**src/rtl/pipe_ctrl_pkg.sv**
```systemverilog
// Shared pipeline-control definitions: command codes, FSM state encodings,
// counter width default and the PC width used across the core.
package pipe_ctrl_pkg;

  localparam int PC_SIZE       = 32;
  localparam int CNT_W_DEFAULT = 32;

  typedef enum logic [1:0] {
    CMD_RUN   = 2'b00,
    CMD_STEP  = 2'b01,
    CMD_HALT  = 2'b10,
    CMD_CLEAR = 2'b11
  } cmd_t;

  typedef enum logic [1:0] {
    ST_IDLE = 2'b00,
    ST_RUN  = 2'b01,
    ST_STEP = 2'b10,
    ST_DONE = 2'b11
  } state_t;

endpackage

```
**src/rtl/pipe_ctrl_hazard_detect.sv**
```systemverilog
// Load-use hazard detector: a load in EX whose destination feeds the
// instruction in ID. Purely combinational, zero latency, no flow control.
module hazard_detect (
  input  logic       mem_read,
  input  logic [4:0] ex_rt,
  input  logic [4:0] rs,
  input  logic [4:0] rt,
  output logic       load_use
);

  // r0 is hardwired to zero, so a load targeting it never creates a dependency
  assign load_use = mem_read & (ex_rt != 5'd0) & ((ex_rt == rs) | (ex_rt == rt));

endmodule

```
**src/rtl/pipe_ctrl.sv**
```systemverilog
// Debug-controlled pipeline run/step/halt FSM, latch controls and cycle counter.
// Optional stall counter under PIPE_CTRL_STALL_CNT_EN; commands stall only in STEP.
module pipe_ctrl
  import pipe_ctrl_pkg::*;
#(
  parameter int unsigned CNT_W = CNT_W_DEFAULT
) (
  input  logic             clock,
  input  logic             reset,
  input  logic             cmd_valid,
  input  logic [1:0]       cmd_code,
  output logic             cmd_ready,
  input  logic             halt_instr,
  input  logic             id_ex_mem_read,
  input  logic [4:0]       id_ex_rt,
  input  logic [4:0]       if_id_rs,
  input  logic [4:0]       if_id_rt,
  input  logic             branch_taken,
  input  logic             jump_sel,
  output logic             enable,
  output logic             pc_write,
  output logic             if_id_write,
  output logic             if_id_flush,
  output logic             id_ex_bubble,
  output logic [CNT_W-1:0] cycle_count,
`ifdef PIPE_CTRL_STALL_CNT_EN
  output logic [CNT_W-1:0] stall_count,
`endif
  output logic [1:0]       state
);

  localparam logic [CNT_W-1:0] CNT_ONE = {{(CNT_W-1){1'b0}}, 1'b1};
  localparam logic [CNT_W-1:0] CNT_MAX = '1;

  state_t cur, nxt;
  logic   accept, clr, load_use, flush, stall;

  always_ff @(posedge clock or posedge reset) begin
    if (reset) cur <= ST_IDLE;
    else       cur <= nxt;
  end

  assign cmd_ready = (cur != ST_STEP);
  assign accept    = cmd_valid & cmd_ready;

  // halt_instr outranks any debug command while the pipe is advancing
  always_comb begin
    nxt = cur;
    clr = 1'b0;
    case (cur)
      ST_IDLE: begin
        if (accept) begin
          if (cmd_code == CMD_RUN)        nxt = ST_RUN;
          else if (cmd_code == CMD_STEP)  nxt = ST_STEP;
          else if (cmd_code == CMD_CLEAR) clr = 1'b1;
        end
      end
      ST_RUN: begin
        if (halt_instr)                           nxt = ST_DONE;
        else if (accept && cmd_code == CMD_HALT)  nxt = ST_IDLE;
      end
      ST_STEP: nxt = halt_instr ? ST_DONE : ST_IDLE;
      ST_DONE: begin
        if (accept && cmd_code == CMD_CLEAR) begin
          nxt = ST_IDLE;
          clr = 1'b1;
        end
      end
      default: nxt = ST_IDLE;
    endcase
  end

  assign state  = cur;
  assign enable = (cur == ST_RUN) | (cur == ST_STEP);

  hazard_detect u_hazard (
    .mem_read (id_ex_mem_read),
    .ex_rt    (id_ex_rt),
    .rs       (if_id_rs),
    .rt       (if_id_rt),
    .load_use (load_use)
  );

  // a taken branch squashes the dependent instruction, so no stall is needed
  assign flush        = enable & (branch_taken | jump_sel);
  assign stall        = enable & load_use & ~flush;
  assign if_id_flush  = flush;
  assign pc_write     = enable & ~stall;
  assign if_id_write  = ~stall;
  assign id_ex_bubble = stall;

  always_ff @(posedge clock or posedge reset) begin
    if (reset)                                  cycle_count <= '0;
    else if (clr)                               cycle_count <= '0;
    else if (enable && cycle_count != CNT_MAX)  cycle_count <= cycle_count + CNT_ONE;
  end

`ifdef PIPE_CTRL_STALL_CNT_EN
  always_ff @(posedge clock or posedge reset) begin
    if (reset)                                 stall_count <= '0;
    else if (clr)                              stall_count <= '0;
    else if (stall && stall_count != CNT_MAX)  stall_count <= stall_count + CNT_ONE;
  end
`endif

endmodule

```
**config.mk**
```make
export PLATFORM = ihp-sg13g2
export DESIGN_NAME = pipe_ctrl
export DESIGN_NICKNAME = d
export VERILOG_FILES = /design/src/rtl/pipe_ctrl_pkg.sv /design/src/rtl/pipe_ctrl_hazard_detect.sv /design/src/rtl/pipe_ctrl.sv
export SDC_FILE = /design/constraint.sdc
export NUM_CORES = 1
export LEC_CHECK = 0
export BUFFER_PORTS_ARGS = -buffer_cell sg13g2_buf_1
export CAP_MARGIN = 20
export CORE_AREA = 18 18 105 108
export CTS_CLUSTER_SIZE = 5
export DETAILED_ROUTE_END_ITERATION = 12
export DIE_AREA = 0 0 123 126
export PLACE_DENSITY = 0.8
export SETUP_SLACK_MARGIN = 0.02
export SLEW_MARGIN = 20
export SYNTH_ARGS = -nofsm -noshare
export SYNTH_HDL_FRONTEND = slang
export SYNTH_SLANG_ARGS = --single-unit
```
**constraint.sdc**
```tcl
create_clock -name clock -period 1.6 [get_ports clock]
set_input_delay 0.32 -clock clock [delete_from_list [all_inputs] [get_ports clock]]
set_output_delay 0.32 -clock clock [all_outputs]
set_load 0.1 [all_outputs]
```
==> results of run 1 <==
## final timing paths
check	to	slack, ns	cells past startpoint
setup / recovery	pc_write	0.13	6
hold / removal	cycle_count[25]	0.32	2
setup reg to reg	cycle_count[1]	0.15	6
hold reg to reg	cycle_count[25]	0.32	2
max in group asynchronous	cycle_count[13]	0.82	4
min in group asynchronous	cycle_count[29]	0.40	2
## worst reg2reg max path: stages, from the launching register on
cell and delay, ns:
dfrbpq_1 0.24, nand4_1 0.17, or3_1 0.27, or3_1 0.26, buf_1 0.15, nand3_1 0.07, mux2_1 0.16
## cell type report
| cell class | instances | area share (%) |
|---|---|---|
| Clock buffer | 10 | 2.88 |
| Clock inverter | 6 | 0.682 |
| Inverter | 8 | 1.06 |
| Multi-Input combinational cell | 199 | 43.7 |
| Sequential cell | 34 | 35.0 |
| Timing Repair Buffer | 96 | 16.7 |
## through the flow
step	area (sq um)	power [mW]	hold slack (ns)
after floorplan	3980	3.00	0.461
after global placement	4540	3.43	0.302
after detailed placement	4540	3.45	0.306
after CTS	4710	3.88	0.317
after global routing	4790	4.14	0.341
final	4790	3.97	0.321
## layout by cell type, fill, tap and decap left out, types with 12 or more instances in the layout
| cell | instances |
|---|---|
| buf_1 | 84 |
| dfrbpq_1 | 28 |
| o21ai_1 | 24 |
| nand3_1 | 21 |
| nor2_1 | 16 |
| nor2b_1 | 15 |
| nand4_1 | 14 |
| nand2_1 | 14 |
| a21oi_1 | 12 |
| inv_1 | 12 |
## power groups by stage
stage	clock [mW]	sequential, mW	combinational, mW
5_1_grt	0.473	1.63	2.04
3_3_place_gp	0	1.60	1.82
6_report	0.432	1.60	1.93
2_1_floorplan	0	2.25	0.750
3_5_place_dp	0	1.62	1.83
4_1_cts	0.438	1.60	1.84
## cell families (layout without fill, tap and decap cells)
group | after synthesis | in the layout | synth area share, %
buffers and inverters | 22 | 120 | 5.14
xor gates and xnor gates | 11 | 11 | 4.04
and+or+nand+nor | 137 | 137 | 34.3
muxes | 9 | 9 | 4.13
AOI/OAI and AO/OA | 42 | 42 | 10.3
DFF | 34 | 34 | 42.1
## metal layers
| layer | vias up | track usage, % | wire length, um |
|---|---|---|---|
| Metal5 | - | 0 | 0 |
| Metal4 | 0 | 0 | 278 |
| Metal3 | 48 | 10.2 | 3230 |
| Metal2 | 968 | 21.0 | 4760 |
| Metal1 | 1137 | - | - |
## state kept, by name (all words and copies together), names as in the netlist
signal	count
cycle_count	32
state	2
==> reports/metrics.cfg, run 1 <==
[clocking]
cts_setup_buffers = 0
post_cts_resized = 0
clock_latency_ns = 0.22
clkSinkCount = 34
cts_tree = done
path_clk_slew_ns = 0.04
clock_path_buffers = 2
ctsHtreeMaxLevel = 3
ctsHoldBuffers = 0
cts_made_buffers = 9
cts_root_buf = buf_4

[routing]
vias_per_cell = 6.10
drt-total-wl_um = 8270
num_vias = 2153
drc = 0
wl_per_cell_um = 23.4
firstDrtPassIters = 4
drt_iter0_markers = 176
postRouteAntennaNets = 0

[critical_path]
crit_arrival_ns = 1.15
cp_max_fo = 8
end_kind = output pin
r2r_start = cycle_count[24]
slowest_stage = dfrbpq_2
cp_common_cell = buf_8
path_buf_inv = 4
cp_cell_sequence = xnor2_1, inv_2, buf_8, buf_1, and2_2, buf_8
cp_top_family = buffers and inverters
path_class = reg -> out
slowest_delay_ns = 0.23
crit_start = state[0]
start_kind = flip-flop
critPathRequiredTime_ns = 1.28

[outcome]
status = completed

[grt]
grt_overflow = 0
grt_pass1_vias = 2099
antenna_found_initial = 0
grt_pass1_wl_um = 13200
grt_max_degree = 9
grt_usage_pct = 7.42

[finish]
final_cells = 353
nets = 372
area_delta_synth_final_pct = 21.1
multi_input_area_sq_um = 2090
nFillCells = 403
regArea_sq_um = 1680
final_util_pct = 63.7
n_antenna_cell = 0
drive_gt1_share_pct = 10.8

[sta]
setup_ws_ns = 0.125
drv_fanout = 0
period_share_pct = 92.2
finalSetupViolCount = 0
relSlewSlack_pct = 82.9
max_freq_mhz = 678
fin_tns_setup_ns = 0
period_needed_ns = 1.47
clock_skew_ns = 0.00803
finalHoldViolations = 0
rsz0062_at_grt = false
drv_slew = 0
worst_slew_pin_slew_ns = 0.428

[pwr]
p_sw_share_pct = 45.7
power.leakage_nw = 191
power_density_nw_per_um2 = 828
seq_power_share_pct = 40.4
power_frac_clock_pct = 10.9
peakVddDrop_mv = 8.96
cell_internal_pwr_mw = 2.15
combPwrFrac_pct = 48.7
power.switching_mw = 1.81

[floorplanning]
taps = 0
die_height_um = 126
num_rows = 23
die_w_um = 123
die-area_sq_um = 15500
start_util_pct = 52.7
core-area_sq_um = 7510
io_pins = 64

[logic_synthesis]
synth.most_common_cell = dfrbpq_1
synth_cell_types = 30
yosysTopAreaCellShare_pct = 42.1
ys_top_cells_by_area = dfrbpq_1 42%, o21ai_1 5.5%, nand3_1 4.8%, mux2_1 4.1%, nand4_1 3.9%
synth_commonest_cells = 34 x dfrbpq_1, 24 x o21ai_1, 21 x nand3_1
synth_seq_cells = 34
yosysSeqAreaShare_pct = 42.1
synth_area_sq_um = 3960
synth_area_per_cell_sq_um = 15.5
syn-num-nets = 279
ys_warn_count = 1
yosysTopAreaCell = dfrbpq_1
syn-instance-count = 255
synth-main-ff-cell = dfrbpq_1

[placement]
place_ws_ns = 0.169
dp_cells = 329
io_buffers = 63
gp_congestion = 0.500
hpwlAfterDp_um = 6650

[run]
maxCapViolCount = 0

[worst_hold_path]
worstHoldStart = cycle_count[25]
hp-class = reg -> reg

Note: power is estimated with default switching activity, not from simulation.
==> inputs of run 2 (changes only) <==
- GPL_TIMING_DRIVEN: default -> 0
==> run 2 against run 1 <==
  * Sequential cell count stayed put
  * Sequential share of layout area is 2.8 points lower
  * Critical path depth is 4 higher
  * Setup slack worse by 0.093 ns
  * Largest power group unchanged
==> reports/metrics.cfg, run 2 (synthesized netlist as in run 1, its figures left out) <==
[grt]
antenna_found_initial = 0
grt_pass1_vias = 2245
grt_pass1_wl_um = 14700
grt_usage_pct = 8.47
grt_max_degree = 9
grt_overflow = 0

[critical_path]
r2r_start = cycle_count[2]
r2r_end = cycle_count[23]
path_class = reg -> out
critPathRequiredTime_ns = 1.28
start_kind = flip-flop
slowest_stage = dfrbpq_2
end_kind = output pin
crit_arrival_ns = 1.25
path_buf_inv = 8
cp_max_fo = 8
cp_top_family = buffers and inverters
cp_cell_sequence = buf_8, xnor2_1, inv_2, buf_8, buf_16, buf_16, buf_16, buf_16, and2_2, buf_16
slowest_delay_ns = 0.20
ff2ff_path_depth = 8
reg2reg_slack_ns = 0.10
cp_common_cell = buf_16

[routing]
top_layer_used = Metal5
wl_metal4_um = 751
drt-total-wl_um = 9350
firstDrtPassIters = 4
wl_per_cell_um = 25.4
route.metal3.wl_um = 3710
drt_iter0_markers = 195
num_vias = 2321
drc = 0
postRouteAntennaNets = 0
wl_metal2_um = 4870
vias_per_cell = 6.31

[sta]
period_share_pct = 98.0
finalSetupViolCount = 0
drv_fanout = 0
relSlewSlack_pct = 82.5
setup_ws_ns = 0.0321
drv_slew = 0
rsz0062_at_grt = true
clock_skew_ns = 0.00781
period_needed_ns = 1.57
max_freq_mhz = 638
finalHoldViolations = 0
worst_slew_pin_slew_ns = 0.440

[outcome]
status = completed

[finish]
regMostFlops = cycle_count
postLayoutCellArea_sq_um = 5200
n_antenna_cell = 0
final_common_cell = buf_1
area_delta_synth_final_pct = 31.5
final_cell_mix = 84 x buf_1, 28 x dfrbpq_1, 24 x o21ai_1
largest_reg_flops = 32
drive_gt1_share_pct = 14.9
nets = 387

[clocking]
cts_made_buffers = 9
cts_root_buf = buf_4
path_clk_slew_ns = 0.04
cts_tree = done
clock_latency_ns = 0.22
clock_path_buffers = 2
ctsHtreeMaxLevel = 3
clkSinkCount = 34

[worst_hold_path]
min_path_cells = 2
worstHoldStart = cycle_count[21]
hp-class = reg -> reg
min_to = cycle_count[21]

[placement]
gp_congestion = 0.499
io_buffers = 63
hpwlAfterDp_um = 6860
placed_cell_area_sq_um = 4570
place_ws_ns = -0.621

[floorplanning]
taps = 0
num_rows = 23
start_util_pct = 52.7
core-area_sq_um = 7510
die_w_um = 123
die-area_sq_um = 15500
io_pins = 64
die_height_um = 126

[pwr]
peakVddDrop_mv = 12.3
power_density_nw_per_um2 = 885
power.leakage_nw = 180

[run]
maxCapViolCount = 0

run 2: per-layer routing:
layer | vias up | track usage [%]
Metal2 | 1049 | 23.8
Metal1 | 1171 | -
Metal4 | 2 | 0.369
Metal3 | 99 | 11.5
Metal5 | - | 0
run 2: final cells by class:
cell class	count	area, sq um
clock inverters	6	32.7
multi-input cells	199	2100
flip-flops and latches	34	1680
clock buffers	10	138
fillers	362	2310
inverters	8	50.8
repair buffers	97	956
plain buffers	14	250
run 2: stage by stage:
stage / hold WS [ns] / utilization, % / TNS (ns) / std cells / power [mW]
after floorplan: 0.461 / - / -0.970 / 255 / 3.00
final: 0.320 / 69.3 / 0 / 368 / 4.60
after CTS: 0.319 / 67.2 / -0.00168 / 358 / 4.49
after global placement: 0.298 / 59.1 / -0.228 / 318 / 3.32
after global routing: 0.337 / 69.3 / -0.198 / 368 / 4.79
after detailed placement: 0.307 / 60.8 / -3.45 / 336 / 3.40
run 2: report_power, final:
group | switching, mW | total (mW) | internal (mW)
Clock | 0.214 | 0.438 | 0.224
Sequential | 0.156 | 1.60 | 1.44
Combinational | 1.57 | 2.56 | 0.992
Total | 1.94 | 4.60 | 2.66
run 2: worst max-delay path by stage:
stage | startpoint | end | slack (ns) | cells after the start
after CTS | state[1] | pc_write | -0.002 | 10
after detailed placement | state[1] | pc_write | -0.62 | 10
final | state[1] | pc_write | 0.03 | 10
after floorplan | if_id_rt[0] | pc_write | -0.52 | 5
after global placement | state[1] | pc_write | -0.16 | 6
after global routing | state[1] | id_ex_bubble | -0.07 | 10
run 2: tightest hold or removal path: stages (launching register included):
cell and delay [ns]:
dfrbpq_1 0.19, a21oi_1 0.06, a221oi_1 0.04
run 2: repair_timing:
item / 4_1_cts / 5_1_grt
setup buffers: 6 / 12
hold buffers: 0 / 0
pin swaps: 2 / 5
hold endpoints to repair: 0 / 0
endpoints found under the setup margin: 31 / 26
resized for setup: 35 / 12
==> inputs of run 3 (changes only) <==
--- a/config.mk
+++ b/config.mk
@@ -15,5 +15,4 @@
 export PLACE_DENSITY = 0.8
 export SETUP_SLACK_MARGIN = 0.02
-export SLEW_MARGIN = 20
 export SYNTH_ARGS = -nofsm -noshare
 export SYNTH_HDL_FRONTEND = slang
==> constraint.sdc (replaced) <==
create_clock -name clock -period 1.6 [get_ports clock]
set_input_delay 0.08 -clock clock [delete_from_list [all_inputs] [get_ports clock]]
set_output_delay 0.08 -clock clock [all_outputs]
set_load 0.1 [all_outputs]
==> run 3 against run 2 <==
  * Largest cell class unchanged
  * Sequential share of layout area rose by 2.5 points
  * Critical endpoint unchanged
  * Setup slack improved by 0.091 ns
  * Hold slack got worse by 0.20 ns
  * Die area did not move
==> reports/metrics.cfg, run 3 (synthesized netlist as in run 1, its figures left out) <==
[routing]
num_vias = 2179
route.metal3.wl_um = 3600
postRouteAntennaNets = 0
vias_per_cell = 6.12
wl_per_cell_um = 24.8
wl_metal2_um = 4830
wl_metal4_um = 391
drt_iter0_markers = 183
drc = 0
firstDrtPassIters = 4
drt-total-wl_um = 8840
top_layer_used = Metal5

[critical_path]
start_kind = flip-flop
critPathRequiredTime_ns = 1.52
end_kind = output pin
path_class = reg -> out
cp_max_fo = 8
crit_arrival_ns = 1.40

[sta]
drv_fanout = 0
period_needed_ns = 1.48
max_freq_mhz = 677
period_share_pct = 92.3
finalSetupViolCount = 0
relSlewSlack_pct = 82.4
worst_slew_pin_slew_ns = 0.441
finalHoldViolations = 0
drv_slew = 0
clock_skew_ns = 0.00766
setup_ws_ns = 0.123

[grt]
grt_pass1_vias = 2127
grt_overflow = 0
grt_usage_pct = 7.90
grt_max_degree = 9
antenna_found_initial = 0
grt_pass1_wl_um = 13900

[placement]
gp_congestion = 0.486
place_ws_ns = -0.240
hpwlAfterDp_um = 6770
placed_cell_area_sq_um = 4560
dp_cells = 336
io_buffers = 63

[worst_hold_path]
hp-class = in -> reg

[clocking]
clock_path_buffers = 2
cts_made_buffers = 9
path_clk_slew_ns = 0.05
ctsHtreeMaxLevel = 3
ctsHoldBuffers = 0
cts_tree = done
clock_latency_ns = 0.23
cts_root_buf = buf_4
clkSinkCount = 34

[finish]
largest_reg_flops = 32
final_cell_mix = 80 x buf_1, 28 x dfrbpq_1, 24 x o21ai_1
final_util_pct = 64.3
postLayoutCellArea_sq_um = 4830
nFillCells = 407
final_common_cell = buf_1
area_delta_synth_final_pct = 22.1
drive_gt1_share_pct = 12.6
nets = 375
regMostFlops = cycle_count
final_cells = 356
n_antenna_cell = 0

[floorplanning]
io_pins = 64
num_rows = 23
die_w_um = 123
die-area_sq_um = 15500
taps = 0
core-area_sq_um = 7510
die_height_um = 126
start_util_pct = 52.7

[pwr]
totalPowerFinal_mw = 4.00
peakVddDrop_mv = 11.4
power_frac_clock_pct = 11.1
p_sw_share_pct = 46.0
cell_internal_pwr_mw = 2.16
power_density_nw_per_um2 = 829
combPwrFrac_pct = 49.0
seq_power_share_pct = 39.9
power.switching_mw = 1.84
power.leakage_nw = 188

[outcome]
status = completed

[run]
maxCapViolCount = 0

==> run 3: per-layer routing <==
layer / vias up / global-route usage, %
Metal5: - / 0
Metal1: 1143 / -
Metal3: 54 / 11.1
Metal2: 979 / 22.0
Metal4: 3 / 0.123
==> run 3: power by group through the flow <==
stage / registers (mW) / clock network [mW] / logic [mW]
finish: 1.60 / 0.445 / 1.96
global route: 1.62 / 0.494 / 2.06
CTS: 1.60 / 0.454 / 1.88
detailed placement: 1.61 / 0 / 1.78
global placement: 1.61 / 0 / 1.70
floorplan: 2.25 / 0 / 0.744
==> run 3: critical path, cell delays in order (launching register included) <==
cell and delay (ns):
dfrbpq_2 0.22, xnor2_1 0.13, inv_2 0.07, buf_8 0.10, buf_2 0.09, buf_4 0.12, buf_2 0.09, buf_4 0.12
and2_2 0.12, buf_8 0.11
==> run 3: worst paths after layout <==
path / from / to / slack (ns) / depth (start not counted)
setup / recovery: state[0] / pc_write / 0.12 / 9
hold / removal: halt_instr / state[1] / 0.12 / 3
min in group asynchronous: reset / cycle_count[9] / 0.28 / 3
setup reg to reg: cycle_count[2] / cycle_count[31] / 0.14 / 8
hold reg to reg: cycle_count[28] / cycle_count[28] / 0.32 / 2
max in group asynchronous: reset / cycle_count[29] / 1.02 / 4
==> run 3: layout make-up <==
class	count	area (sq um)	share of cell area (%)
multi-input cells	199	2090	43.3
flip-flops and latches	34	1680	34.7
repair buffers	85	679	14.0
plain buffers	14	161	3.34
clock buffers	10	138	2.85
inverters	8	50.8	1.05
clock inverters	6	32.7	0.676
==> run 3: through the flow <==
step / hold slack (ns) / setup TNS [ns]
after global placement: 0.297 / 0
final: 0.119 / 0
after detailed placement: 0.304 / -0.380
after CTS: 0.110 / 0
after floorplan: 0.235 / -0.213
after global routing: 0.129 / -0.000360
==> run 3: timing repair <==
action | 4_1_cts | 5_1_grt
resized for setup | 8 | 9
setup endpoints to repair | 18 | 24
pin swaps | 2 | 2
setup buffers | 2 | 2
